**src/rtl/submaster_rd_xfer_if.sv**
```systemverilog
// AXI read-channel bundle (AR + R) between the submaster read engine and the
// fabric. The master modport belongs to the engine.
interface submaster_rd_xfer_if #(
  parameter int ADDR_W = 32,
  parameter int DATA_W = 32,
  parameter int LEN_W  = 8,
  parameter int ID_W   = 4
);
  logic [ADDR_W-1:0] araddr;
  logic [LEN_W-1:0]  arlen;
  logic [ID_W-1:0]   arid;
  logic              arvalid;
  logic              arready;
  logic [DATA_W-1:0] rdata;
  logic [1:0]        rresp;
  logic [ID_W-1:0]   rid;
  logic              rlast;
  logic              rvalid;
  logic              rready;

  modport master (
    output araddr, arlen, arid, arvalid, rready,
    input  arready, rdata, rresp, rid, rlast, rvalid
  );

  modport slave (
    input  araddr, arlen, arid, arvalid, rready,
    output arready, rdata, rresp, rid, rlast, rvalid
  );
endinterface

```
**src/rtl/submaster_rd_xfer.sv**
```systemverilog
// Execution stage of the 8-way submaster read arbiter: one granted burst at a
// time, AR issue, R beat steering to the owner, then a done/err pulse.
module submaster_rd_xfer #(
  parameter int ADDR_W  = 32,
  parameter int DATA_W  = 32,
  parameter int LEN_W   = 8,
  parameter int ID_W    = 4,
  parameter int TIMEOUT = 1024
) (
  input  logic                clk,
  input  logic                resetn,
  input  logic [7:0]          grant,
  input  logic [8*ADDR_W-1:0] req_addr,
  input  logic [8*LEN_W-1:0]  req_len,
  output logic [7:0]          xfer_done,
  output logic [7:0]          rd_err,
  output logic [7:0]          rd_valid,
  output logic [DATA_W-1:0]   rd_data,
  output logic                rd_last,
  submaster_rd_xfer_if.master axi
);
  localparam int TMR_W = (TIMEOUT > 1) ? $clog2(TIMEOUT) : 1;

  typedef enum logic [1:0] {IDLE, ADDR, DATA, DONE} state_t;

  state_t            state_q;
  logic [2:0]        sel_q;
  logic [ADDR_W-1:0] araddr_q;
  logic [LEN_W-1:0]  arlen_q;
  logic [ID_W-1:0]   arid_q;
  logic              arvalid_q, rready_q;
  logic [LEN_W-1:0]  cnt_q;
  logic [TMR_W-1:0]  timer_q;
  logic              err_q;
  logic [7:0]        xfer_done_q, rd_err_q, rd_valid_q;
  logic [DATA_W-1:0] rd_data_q;
  logic              rd_last_q;

  logic [2:0] gidx;
  logic       beat, beat_err, tmo, err_d;
  logic [7:0] sel_oh;

  // Lowest set grant bit wins; the arbiter should only ever drive one.
  always_comb begin
    gidx = '0;
    for (int i = 7; i >= 0; i--)
      if (grant[i]) gidx = 3'(i);
  end

  always_comb begin
    sel_oh   = 8'd1 << sel_q;
    beat     = (state_q == DATA) && axi.rvalid && rready_q;
    beat_err = (axi.rresp != 2'b00) || (axi.rid != arid_q) ||
               (axi.rlast && (cnt_q != arlen_q)) ||
               (!axi.rlast && (cnt_q == arlen_q));
    tmo      = (timer_q == TMR_W'(TIMEOUT - 1));
    err_d    = err_q || (beat && beat_err) || tmo;
  end

  always_ff @(posedge clk or negedge resetn) begin
    if (!resetn) begin
      state_q     <= IDLE;
      sel_q       <= '0;
      araddr_q    <= '0;
      arlen_q     <= '0;
      arid_q      <= '0;
      arvalid_q   <= 1'b0;
      rready_q    <= 1'b0;
      cnt_q       <= '0;
      timer_q     <= '0;
      err_q       <= 1'b0;
      xfer_done_q <= '0;
      rd_err_q    <= '0;
      rd_valid_q  <= '0;
      rd_data_q   <= '0;
      rd_last_q   <= 1'b0;
    end else begin
      xfer_done_q <= '0;
      rd_err_q    <= '0;
      rd_valid_q  <= '0;
      if (beat) begin
        rd_valid_q <= sel_oh;
        rd_data_q  <= axi.rdata;
        rd_last_q  <= axi.rlast;
        cnt_q      <= cnt_q + 1'b1;
      end
      if ((state_q == ADDR || state_q == DATA) && timer_q != '1)
        timer_q <= timer_q + 1'b1;

      case (state_q)
        IDLE: if (|grant) begin
          sel_q     <= gidx;
          araddr_q  <= req_addr[gidx*ADDR_W +: ADDR_W];
          arlen_q   <= req_len[gidx*LEN_W +: LEN_W];
          arid_q    <= ID_W'(gidx);
          timer_q   <= '0;
          cnt_q     <= '0;
          err_q     <= 1'b0;
          arvalid_q <= 1'b1;
          state_q   <= ADDR;
        end
        ADDR: begin
          if (tmo) begin
            arvalid_q   <= 1'b0;
            err_q       <= 1'b1;
            xfer_done_q <= sel_oh;
            rd_err_q    <= sel_oh;
            state_q     <= DONE;
          end else if (axi.arready) begin
            arvalid_q <= 1'b0;
            rready_q  <= 1'b1;
            state_q   <= DATA;
          end
        end
        DATA: begin
          err_q <= err_d;
          // A beat landing on the timeout cycle is still forwarded.
          if ((beat && axi.rlast) || tmo) begin
            rready_q    <= 1'b0;
            xfer_done_q <= sel_oh;
            rd_err_q    <= err_d ? sel_oh : 8'd0;
            state_q     <= DONE;
          end
        end
        DONE: state_q <= IDLE;
        default: state_q <= IDLE;
      endcase
    end
  end

  assign xfer_done   = xfer_done_q;
  assign rd_err      = rd_err_q;
  assign rd_valid    = rd_valid_q;
  assign rd_data     = rd_data_q;
  assign rd_last     = rd_last_q;
  assign axi.araddr  = araddr_q;
  assign axi.arlen   = arlen_q;
  assign axi.arid    = arid_q;
  assign axi.arvalid = arvalid_q;
  assign axi.rready  = rready_q;
endmodule

```
**src/flat_wrapper.sv**
```systemverilog
// flat-port wrapper written by rule: the top's interface ports become plain ports
module submaster_rd_xfer_flat 
#(
  parameter int ADDR_W  = 32,
  parameter int DATA_W  = 32,
  parameter int LEN_W   = 8,
  parameter int ID_W    = 4,
  parameter int TIMEOUT = 1024
)
  (clk, resetn, grant, req_addr, req_len, xfer_done, rd_err, rd_valid, rd_data, rd_last, axi_araddr, axi_arlen, axi_arid, axi_arvalid, axi_rready, axi_arready, axi_rdata, axi_rresp, axi_rid, axi_rlast, axi_rvalid);
  submaster_rd_xfer_if #(.ADDR_W(ADDR_W), .DATA_W(DATA_W), .LEN_W(LEN_W), .ID_W(ID_W)) axi_i ();
  input  logic clk;
  input  logic resetn;
  input  logic [7:0] grant;
  input  logic [8*ADDR_W-1:0] req_addr;
  input  logic [8*LEN_W-1:0] req_len;
  output logic [7:0] xfer_done;
  output logic [7:0] rd_err;
  output logic [7:0] rd_valid;
  output logic [DATA_W-1:0] rd_data;
  output logic rd_last;
  output wire logic [$bits(axi_i.araddr)-1:0] axi_araddr;
  output wire logic [$bits(axi_i.arlen)-1:0] axi_arlen;
  output wire logic [$bits(axi_i.arid)-1:0] axi_arid;
  output wire logic [$bits(axi_i.arvalid)-1:0] axi_arvalid;
  output wire logic [$bits(axi_i.rready)-1:0] axi_rready;
  input wire logic [$bits(axi_i.arready)-1:0] axi_arready;
  input wire logic [$bits(axi_i.rdata)-1:0] axi_rdata;
  input wire logic [$bits(axi_i.rresp)-1:0] axi_rresp;
  input wire logic [$bits(axi_i.rid)-1:0] axi_rid;
  input wire logic [$bits(axi_i.rlast)-1:0] axi_rlast;
  input wire logic [$bits(axi_i.rvalid)-1:0] axi_rvalid;
  assign axi_araddr = axi_i.araddr;
  assign axi_arlen = axi_i.arlen;
  assign axi_arid = axi_i.arid;
  assign axi_arvalid = axi_i.arvalid;
  assign axi_rready = axi_i.rready;
  assign axi_i.arready = axi_arready;
  assign axi_i.rdata = axi_rdata;
  assign axi_i.rresp = axi_rresp;
  assign axi_i.rid = axi_rid;
  assign axi_i.rlast = axi_rlast;
  assign axi_i.rvalid = axi_rvalid;
  submaster_rd_xfer #(.ADDR_W(ADDR_W), .DATA_W(DATA_W), .LEN_W(LEN_W), .ID_W(ID_W), .TIMEOUT(TIMEOUT)) u_core (.clk(clk), .resetn(resetn), .grant(grant), .req_addr(req_addr), .req_len(req_len), .xfer_done(xfer_done), .rd_err(rd_err), .rd_valid(rd_valid), .rd_data(rd_data), .rd_last(rd_last), .axi(axi_i));
endmodule
```
**config.mk**
```make
export PLATFORM = ihp-sg13g2
export DESIGN_NAME = submaster_rd_xfer_flat
export DESIGN_NICKNAME = d
export VERILOG_FILES = /design/src/rtl/submaster_rd_xfer_if.sv /design/src/rtl/submaster_rd_xfer.sv /design/src/flat_wrapper.sv
export SDC_FILE = /design/constraint.sdc
export NUM_CORES = 1
export LEC_CHECK = 0
export ABC_AREA = 1
export ABC_CLOCK_PERIOD_IN_PS = 1600
export BUFFER_PORTS_ARGS = -buffer_cell sg13g2_buf_1
export CAP_MARGIN = 10
export CORE_UTILIZATION = 50
export DETAILED_ROUTE_END_ITERATION = 10
export HOLD_SLACK_MARGIN = 0.15
export PLACE_DENSITY = 0.95
export SYNTH_ARGS = -nofsm -noshare
export SYNTH_HDL_FRONTEND = slang
export SYNTH_SLANG_ARGS = --single-unit
```
**constraint.sdc**
```tcl
create_clock -name clk -period 1.6 [get_ports clk]
set_input_delay 0.24 -clock clk [delete_from_list [all_inputs] [get_ports clk]]
set_output_delay 0.24 -clock clk [all_outputs]
set_load 0.01 [all_outputs]
```
# Word level (Yosys, flattened, before mapping)
# Cells that the tools add are included.
dict set report word_totals {
  ff_bits 123
  inputBits 371
  out_inout_bits 103
}
dict set report classes {
  add_sub_neg 2
  eq_ne 14
  shifts 3
  muxes 37
  reduce_logical 26
}
# cell count
set ops {}
lappend ops {{variable part select 256 x 9 -> 32 bit} 1}
lappend ops {{2-to-1 mux 8 bit} 8}
lappend ops {{variable part select 64 x 7 -> 8 bit} 1}
lappend ops {{one-hot mux 8 bit (2 select lines)} 2}
lappend ops {{2-to-1 mux 10 bit} 3}
lappend ops {{2-to-1 mux 3 bit} 8}
lappend ops {{adder 10 x 1 -> 10 bit (second input constant)} 1}
lappend ops {{== test 10 bit (second input constant)} 1}
lappend ops {{!= test 10 bit (second input constant)} 1}
lappend ops {{AND reduction 3 bit} 3}
lappend ops {{adder 8 x 1 -> 8 bit (second input constant)} 1}
lappend ops {{== test 8 bit} 1}
lappend ops {{2-to-1 mux 1 bit} 8}
lappend ops {{2-to-1 mux 2 bit} 4}
lappend ops {{!= test 8 bit} 1}
lappend ops {{one-hot mux 2 bit (4 select lines)} 1}
lappend ops {{OR reduction 8 bit} 1}
lappend ops {{left shift 1 x 3 -> 8 bit (first input constant)} 1}
lappend ops {{logical AND 1 bit} 7}
lappend ops {{logical OR 1 bit} 7}
lappend ops {{!= test 2 bit (second input constant)} 3}
lappend ops {{nonzero test 2 bit} 3}
lappend ops {{== test 2 bit (second input constant)} 2}
lappend ops {{!= test 2 x 1 -> 1 bit (second input constant)} 2}
lappend ops {{other kinds (10)} 11}

# Depth between registers and ports, before layout
# Gate-level depths: netlist of run 1.
dict set report depth {
  depth_word 10
  depth_mapped 16
}

# Least setup slack after synthesis of run 1
# OpenSTA, ideal clock, no wires.
dict set report synth_timing {
  kind {in2reg}
  from {input port grant[0]}
  to {register u_core.araddr_q[29], in the netlist u_core.axi.araddr[29]}
  arrival_ns 1.100
  required_ns 1.480
  slack_ns 0.381
  path_stages 14
  n_path_buf 4
  cell_sequence {nor2_1 nand2_1 buf_2 inv_1 nand2_1 buf_4 buf_4 buf_4 a21oi_1 nand2_1 nand3_1 nand2_1 nand2_1 nand2_1}
}
dict set report synth_via {
  elab_chain_len 2
  word_cells_on_any_way 4
  classes_between {1 x shift; 1 x mux; 2 x reduce/logical}
}
# element line
set synth_lines {}
lappend synth_lines {{start: declaration} flat_wrapper.sv:14} ;# input logic [7:0] grant;
lappend synth_lines {{2-to-1 mux 3 bit or OR reduction 8 bit (tied branches)} {submaster_rd_xfer.sv:47, submaster_rd_xfer.sv:91}}
lappend synth_lines {{variable part select 256 x 9 -> 32 bit or AND reduction 2 bit (tied branches)} -}
lappend synth_lines {{end signal: assignment} submaster_rd_xfer.sv:93} ;# araddr_q <= req_addr[gidx*ADDR_W +: ADDR_W];
lappend synth_lines {{end: declaration} submaster_rd_xfer.sv:28} ;# logic [ADDR_W-1:0] araddr_q;
# Several ways; a longest one is shown, not always the timed one.
# A chain may end at the register's enable or synchronous reset.

# Final worst setup path of run 1
dict set report layout_timing {
  from {register u_core.state_q[1]}
  to {register u_core.rd_err_q[3], in the netlist u_core.rd_err[3]}
}
dict set report layout_via {
  elab_chain_len 9
  word_cells_on_any_way 12
  classes_between {2 x eq/ne; 3 x mux; 7 x reduce/logical}
}
# element line
set layout_lines {}
lappend layout_lines {{start: declaration} submaster_rd_xfer.sv:26} ;# state_t state_q;
lappend layout_lines {{start signal: assignment} submaster_rd_xfer.sv:62} ;# state_q <= IDLE;
lappend layout_lines {{start signal: assignment} submaster_rd_xfer.sv:100} ;# state_q <= ADDR;
lappend layout_lines {{start signal: assignment} submaster_rd_xfer.sv:108} ;# state_q <= DONE;
lappend layout_lines {{== test 2 bit} {submaster_rd_xfer.sv:52, submaster_rd_xfer.sv:90}}
lappend layout_lines {{logical AND 1 bit (2 in series)} submaster_rd_xfer.sv:52} ;# beat = (state_q == DATA) && axi.rvalid && rready_q;
lappend layout_lines {{logical AND 1 bit} submaster_rd_xfer.sv:57} ;# err_d = err_q || (beat && beat_err) || tmo;
lappend layout_lines {{logical OR 1 bit (2 in series)} submaster_rd_xfer.sv:57}
lappend layout_lines {{2-to-1 mux 8 bit} submaster_rd_xfer.sv:121} ;# rd_err_q <= err_d ? sel_oh : 8'd0;
lappend layout_lines {{2-to-1 mux 8 bit} submaster_rd_xfer.sv:118} ;# if ((beat && axi.rlast) || tmo) begin
lappend layout_lines {{one-hot mux 8 bit (2 select lines) *} submaster_rd_xfer.sv:90} ;# case (state_q)
lappend layout_lines {{end signal: assignment} submaster_rd_xfer.sv:107} ;# rd_err_q <= sel_oh;
lappend layout_lines {{end signal: assignment} submaster_rd_xfer.sv:121}
lappend layout_lines {{end: declaration} submaster_rd_xfer.sv:35} ;# logic [7:0] xfer_done_q, rd_err_q, rd_valid_q;
# Mark *: on every way between the ends. The rest lies on a longest branch, timed or not.

==> impl_metrics.py, run 1 <==
metrics = {
    "sta": {
        "min_period_ns": 1.41,
        "slew-limit-headroom_pct": 86.6,
        "final_max_slew_viol_count": 0,
        "setup_viol": 0,
        "drv_fanout": 1,
        "max_slew.worst_pin.slew_ns": 0.335,
        "grt_setup_unrepaired": "false",
        "finalClockSkew_ns": 0.0129,
        "max_freq_mhz": 710,
        "setup_ws_ns": 0.192,
        "finalSetupTns_ns": 0,
        "hold_viol": 0,
        "finalCritPeriodShare_pct": 88.0,
    },
    "run": {
        "maxCapViolations": 0,
    },
    "drt": {
        "ant_nets": 0,
        "vias": 11200,
        "vias_per_cell": 5.74,
        "wirelength_metal2_um": 25300,
        "avgRoutedWirePerCell_um": 27.1,
        "wl_metal3_um": 24500,
        "route.detailed.drc": 0,
        "wirelength_um": 53000,
        "first_pass_iters": 5,
        "dr_wl_metal4_um": 3230,
        "drt_iter0_markers": 814,
    },
    "clock_network": {
        "insertion_delay_ns": 0.37,
        "clock_sinks": 123,
        "root_buffer": "buf_8",
        "cts_tree": "done",
        "clockBufferDepth": 3,
        "cts_max_level": 5,
        "ctsResizeCount": 0,
        "clkTransAtPathRegs_ns": 0.02,
        "cts_buffers": 49,
    },
    "setup_path": {
        "r2r_start": "u_core.state_q[1]",
        "critPathLaunch": "u_core.state_q[1]",
        "start_kind": "register",
        "critPathArrivalTime_ns": 1.63,
        "cp_data_required_time_ns": 1.82,
        "worst-setup-path-type": "register to register",
        "cp_max_fo": 7,
        "cp-end-kind": "register",
    },
    "placement": {
        "place_ws_ns": -0.0861,
        "place_area_mm2": 0.0205,
        "io_buffers": 472,
        "gp_congestion": 0.649,
        "dp_hpwl_um": 42400,
    },
    "pwr": {
        "ir_drop_mv": 11.2,
        "power_density_mw_per_mm2": 616,
        "p_total_uw": 13900,
        "p_leak_uw": 0.756,
    },
    "global_route": {
        "grt_use_total_pct": 14.9,
        "grt_overflow_total": 0,
        "grt_max_degree": 17,
        "grt_first_pass_wirelength_um": 78500,
        "antenna_found_initial": 0,
        "grt_pass1_vias": 11000,
    },
    "final_layout": {
        "layout-drive-gt1-share_pct": 7.51,
        "fin_util_pct": 71.0,
        "stdcell_area_mm2": 0.0226,
        "fill_cells": 1489,
        "nets": 2325,
        "synthToLayoutAreaGrowth_pct": 39.6,
        "diodes": 0,
    },
    "synth": {
        "syn_area_mm2": 0.0162,
        "synth_top_cell_by_area": "dfrbpq_1",
        "syn_avg_cell_area_um2": 12.5,
        "synth_area_leaders": "dfrbpq_1 (37%), nand2_1 (12%), nor2b_1 (12%)",
        "synth.yosys.seq_area_share_pct": 37.2,
        "ys_warn_count": 1,
        "yosys.cell_count.top_type": "nand2_1",
        "synthCells": 1298,
        "ys_ff_latch": 123,
        "syn_nets": 1669,
        "synth.top_cell.area_share_pct": 37.2,
        "yosysUniqueCellTypes": 29,
        "synth_common_cells": "nand2_1 (271), nor2b_1 (206), nand3_1 (166)",
        "synth_flop_cell": "dfrbpq_1",
    },
    "worst_hold_path": {
        "hp-class": "input pin to register",
        "hold_path.startpoint": "req_addr[94]",
    },
    "floorplanning": {
        "chipHeight_um": 215,
        "core_mm2": 0.0319,
        "taps": 0,
        "die_area_mm2": 0.0463,
        "io_pins": 474,
        "die_x_um": 215,
        "start_util_pct": 50.8,
        "rows": 47,
    },
    "status": {
        "violations": "max-fanout violations",
        "outcome": "finished with violations",
    },
}
-- cells by family (layout without fill, tap and decap cells) --
logic type / after synthesis / count (layout) / share of synthesized area (%)
simple gates: 847 / 847 / 43.5
buf+inv: 180 / 839 / 8.86
flops: 123 / 123 / 37.2
compound gates: 103 / 103 / 5.78
mux: 32 / 32 / 3.58
xor+xnor: 12 / 12 / 1.07
other cells: 1 / 1 / 0.0448
-- layer usage --
| layer | up-vias | GRT usage [%] | share of wire (%) |
|---|---|---|---|
| Metal1 | 5541 | - | - |
| Metal2 | 5189 | 36.1 | 48 |
| Metal3 | 497 | 24.1 | 46 |
| Metal4 | 0 | 0.582 | 6.1 |
| Metal5 | - | 0 | 0 |
-- power by group --
part	internal, uW	switching (uW)
Sequential	5630	477
Combinational	1610	2010
Clock	2970	1230
-- worst max-delay path, stage by stage (launching register included) --
cell	delay, ns
dfrbpq_1	0.20
inv_2	0.04
nor2_2	0.10
nand3_1	0.11
buf_4	0.11
inv_2	0.05
nand2_1	0.09
a21oi_1	0.12
nor2_1	0.10
inv_2	0.13
nand2_2	0.09
nor2_1	0.12
-- sequential cells by signal (all words and copies together), names as in the netlist --
name                count
u_core.axi.araddr      32
u_core.axi.arlen        8
u_core.axi.arvalid      1
u_core.axi.rready       1
u_core.cnt_q            8
u_core.err_q            1
u_core.rd_data         32
u_core.rd_err           8
u_core.rd_last          1
u_core.rd_valid         8
u_core.sel_q            3
u_core.state_q          2
u_core.timer_q         10
u_core.xfer_done        8
-- metrics by stage --
step                      hold slack, ns  std cells
final                              0.247       1957
after global routing               0.246       1957
after CTS                          0.211       1956
after detailed placement           0.284       1867
after global placement             0.281       1867
after floorplan                    0.276       1298
-- path summary, 6_finish.rpt --
check,slack (ns),end,cells past startpoint
worst min register to register,0.29,u_core.axi.araddr[9],2
min in group asynchronous,0.26,u_core.axi.araddr[18],1
worst min-delay path,0.25,u_core.axi.araddr[30],7
worst max-delay path,0.19,u_core.rd_err[3],11
max in group asynchronous,0.86,u_core.xfer_done[1],3
worst max register to register,0.19,u_core.rd_err[3],11
-- placed cells by master (no fill, tap or decap), types with 3 or more instances in the layout --
cell type / instances
nand2_1: 271
nor3_1: 59
inv_1: 84
nand2b_1: 3
buf_4: 19
inv_2: 5
nand3_1: 166
a21oi_1: 90
nor2b_1: 206
o21ai_1: 12
buf_1: 592
buf_16: 16
dlygate4sd3_1: 35
mux2_1: 32
xnor2_1: 11
nor2_1: 117
buf_2: 40
nand2_2: 10
nor2b_2: 4
dfrbpq_1: 123
buf_8: 48
-- cell type report --
class | count | area [um2] | share of cell area (%)
timing repair buffer | 701 | 5860 | 25.9
clock inverter | 5 | 27.2 | 0.120
tie | 1 | 7.26 | 0.0321
inverter | 84 | 466 | 2.06
clock buffer | 49 | 1500 | 6.64
sequential | 123 | 6030 | 26.6
multi-input combinational | 994 | 8750 | 38.6
-- timing repair --
item / in CTS / in global routing
setup buffers: 0 / 1
endpoints found under the hold margin: 38 / 0
hold buffers: 35 / 0
setup endpoints to repair: 0 / 9
Note: power is estimated with default switching activity, not from simulation.
==> inputs of run 2 (changes only) <==
Settings changed: ABC_CLOCK_PERIOD_IN_PS 1600 to 1590, BUFFER_PORTS_ARGS -buffer_cell sg13g2_buf_1 to -buffer_cell sg13g2_buf_4, CAP_MARGIN 10 to 5.
Clock period 1.6 ns to 1.59 ns, I/O delays scaled along.
==> run 2 against run 1 <==
  * The flow still finishes with violations (max-fanout violations)
  * Clock skew up 0.0012 ns
  * Wire length is 10% higher
  * Cell count down 0.36%
  * Critical path depth unchanged
  * Critical path type unchanged
  * Critical endpoint is now u_core.rd_err[0]
==> impl_metrics.py, run 2 (synthesized netlist as in run 1, its figures left out) <==
metrics = {
    "pwr": {
        "p_leak_uw": 0.660,
        "power_density_mw_per_mm2": 579,
        "ir_drop_mv": 8.71,
    },
    "final_layout": {
        "synthToLayoutAreaGrowth_pct": 60.2,
        "diodes": 0,
        "fill_cells": 1202,
        "nets": 2318,
        "layout-drive-gt1-share_pct": 31.2,
        "multi_input_area_mm2": 0.00875,
        "final_common_cell": "buf_4",
        "seqCellArea_mm2": 0.00603,
        "final_cell_mix": "buf_4 (480), nand2_1 (271), nor2b_1 (206), nand3_1 (166), buf_1 (126)",
        "fin_cells": 1950,
    },
    "drt": {
        "dr_wl_metal4_um": 3050,
        "vias_per_cell": 5.74,
        "avgRoutedWirePerCell_um": 30.0,
        "first_pass_iters": 5,
        "ant_nets": 0,
        "vias": 11200,
        "wirelength_um": 58500,
        "drt_iter0_markers": 838,
        "wl_metal3_um": 26900,
        "wirelength_metal2_um": 28600,
        "route.detailed.drc": 0,
    },
    "global_route": {
        "grt_first_pass_wirelength_um": 85400,
        "grt_pass1_vias": 11300,
        "grt_use_total_pct": 16.6,
        "grt_max_degree": 17,
        "grt_overflow_total": 0,
        "antenna_found_initial": 0,
    },
    "sta": {
        "finalCritPeriodShare_pct": 90.5,
        "grt_setup_unrepaired": "false",
        "final_max_slew_viol_count": 0,
        "setup_ws_ns": 0.151,
        "finalClockSkew_ns": 0.0140,
        "max_slew.worst_pin.slew_ns": 0.256,
        "min_period_ns": 1.44,
        "slew-limit-headroom_pct": 89.8,
        "drv_fanout": 1,
        "setup_viol": 0,
        "hold_viol": 0,
        "max_freq_mhz": 695,
    },
    "setup_path": {
        "max_stage_delay_ns": 0.20,
        "path_cells": "inv_2 -> nor2_2 -> nand3_1 -> buf_4 -> inv_2 -> nand2_1 -> a21oi_2 -> nor2_1 -> inv_2 -> nand2_2 -> nor2_1",
        "path_buf_inv": 4,
        "start_kind": "register",
        "slowest_stage": "dfrbpq_1",
        "cp_max_fo": 7,
        "critPathTopFamily": "simple AND/OR/NAND/NOR gates",
        "cp_data_required_time_ns": 1.82,
        "worst-setup-path-type": "register to register",
        "critPathArrivalTime_ns": 1.67,
        "cp-end-kind": "register",
        "crit_top_cell": "inv_2",
    },
    "clock_network": {
        "root_buffer": "buf_8",
        "cts_tree": "done",
        "clkTransAtPathRegs_ns": 0.02,
        "clockBufferDepth": 3,
        "cts_buffers": 49,
        "insertion_delay_ns": 0.38,
        "clock_sinks": 123,
        "cts_max_level": 5,
    },
    "floorplanning": {
        "core_mm2": 0.0319,
        "io_pins": 474,
        "die_area_mm2": 0.0463,
        "die_x_um": 215,
        "chipHeight_um": 215,
        "taps": 0,
        "start_util_pct": 50.8,
        "rows": 47,
    },
    "placement": {
        "place_ws_ns": -0.0777,
        "gp_congestion": 0.674,
        "dp_hpwl_um": 46000,
        "io_buffers": 472,
        "placed_cells": 1860,
    },
    "status": {
        "violations": "max-fanout violations",
        "outcome": "finished with violations",
    },
    "worst_hold_path": {
        "hp-class": "input pin to asynchronous set/reset pin",
    },
    "run": {
        "maxCapViolations": 0,
    },
}
[run 2: cell type report]
cell class              instances  share of cell area [%]
repair buffers                694                    35.4
multi-input cells             994                    33.7
inverters                      84                    1.79
flip-flops and latches        123                    23.2
clock buffers                  49                    5.79
clock inverters                 5                   0.105
tie cells                       1                  0.0279
[run 2: path summary, 6_finish.rpt]
kind | start | endpoint | slack [ns] | depth (start not counted)
hold / removal | resetn | u_core.sel_q[1] | 0.22 | 2
hold reg to reg | u_core.axi.araddr[20] | u_core.axi.araddr[20] | 0.29 | 2
setup reg to reg | u_core.state_q[1] | u_core.rd_err[0] | 0.15 | 11
setup / recovery | u_core.state_q[1] | u_core.rd_err[0] | 0.15 | 11
min in group clk | req_addr[23] | u_core.axi.araddr[23] | 0.25 | 7
max in group asynchronous | resetn | u_core.axi.araddr[22] | 0.95 | 3
[run 2: through the flow]
step / hold slack, ns / cell area [um2] / util (%) / total power (uW) / TNS (ns)
final: 0.219 / 26000 / 81.5 / 15000 / 0
after CTS: 0.205 / 26000 / 81.4 / 14900 / 0
after floorplan: 0.276 / 16200 / - / 8000 / 0
after global placement: 0.285 / 23900 / 74.8 / 10400 / 0
after global routing: 0.210 / 26000 / 81.5 / 15600 / 0
after detailed placement: 0.289 / 23900 / 74.8 / 10500 / -0.515
[run 2: per-layer routing]
metal / GRT usage [%] / share of wire, % / vias up
Metal2: 40.4 / 49 / 5185
Metal1: - / - / 5560
Metal3: 26.4 / 46 / 445
Metal4: 0.907 / 5.2 / 0
Metal5: 0 / 0 / -
[run 2: power breakdown]
| part | switching [uW] | total [uW] | internal (uW) |
|---|---|---|---|
| logic | 2180 | 4640 | 2450 |
| clock network | 1260 | 4250 | 2990 |
| registers | 491 | 6160 | 5670 |
| total | 3940 | 15000 | 11100 |
[run 2: repair_timing]
action / in CTS / in global routing
endpoints found under the hold margin: 36 / 0
hold buffers: 34 / 0
gates resized for setup: 0 / 1
setup buffers: 0 / 2
endpoints found under the setup margin: 0 / 12
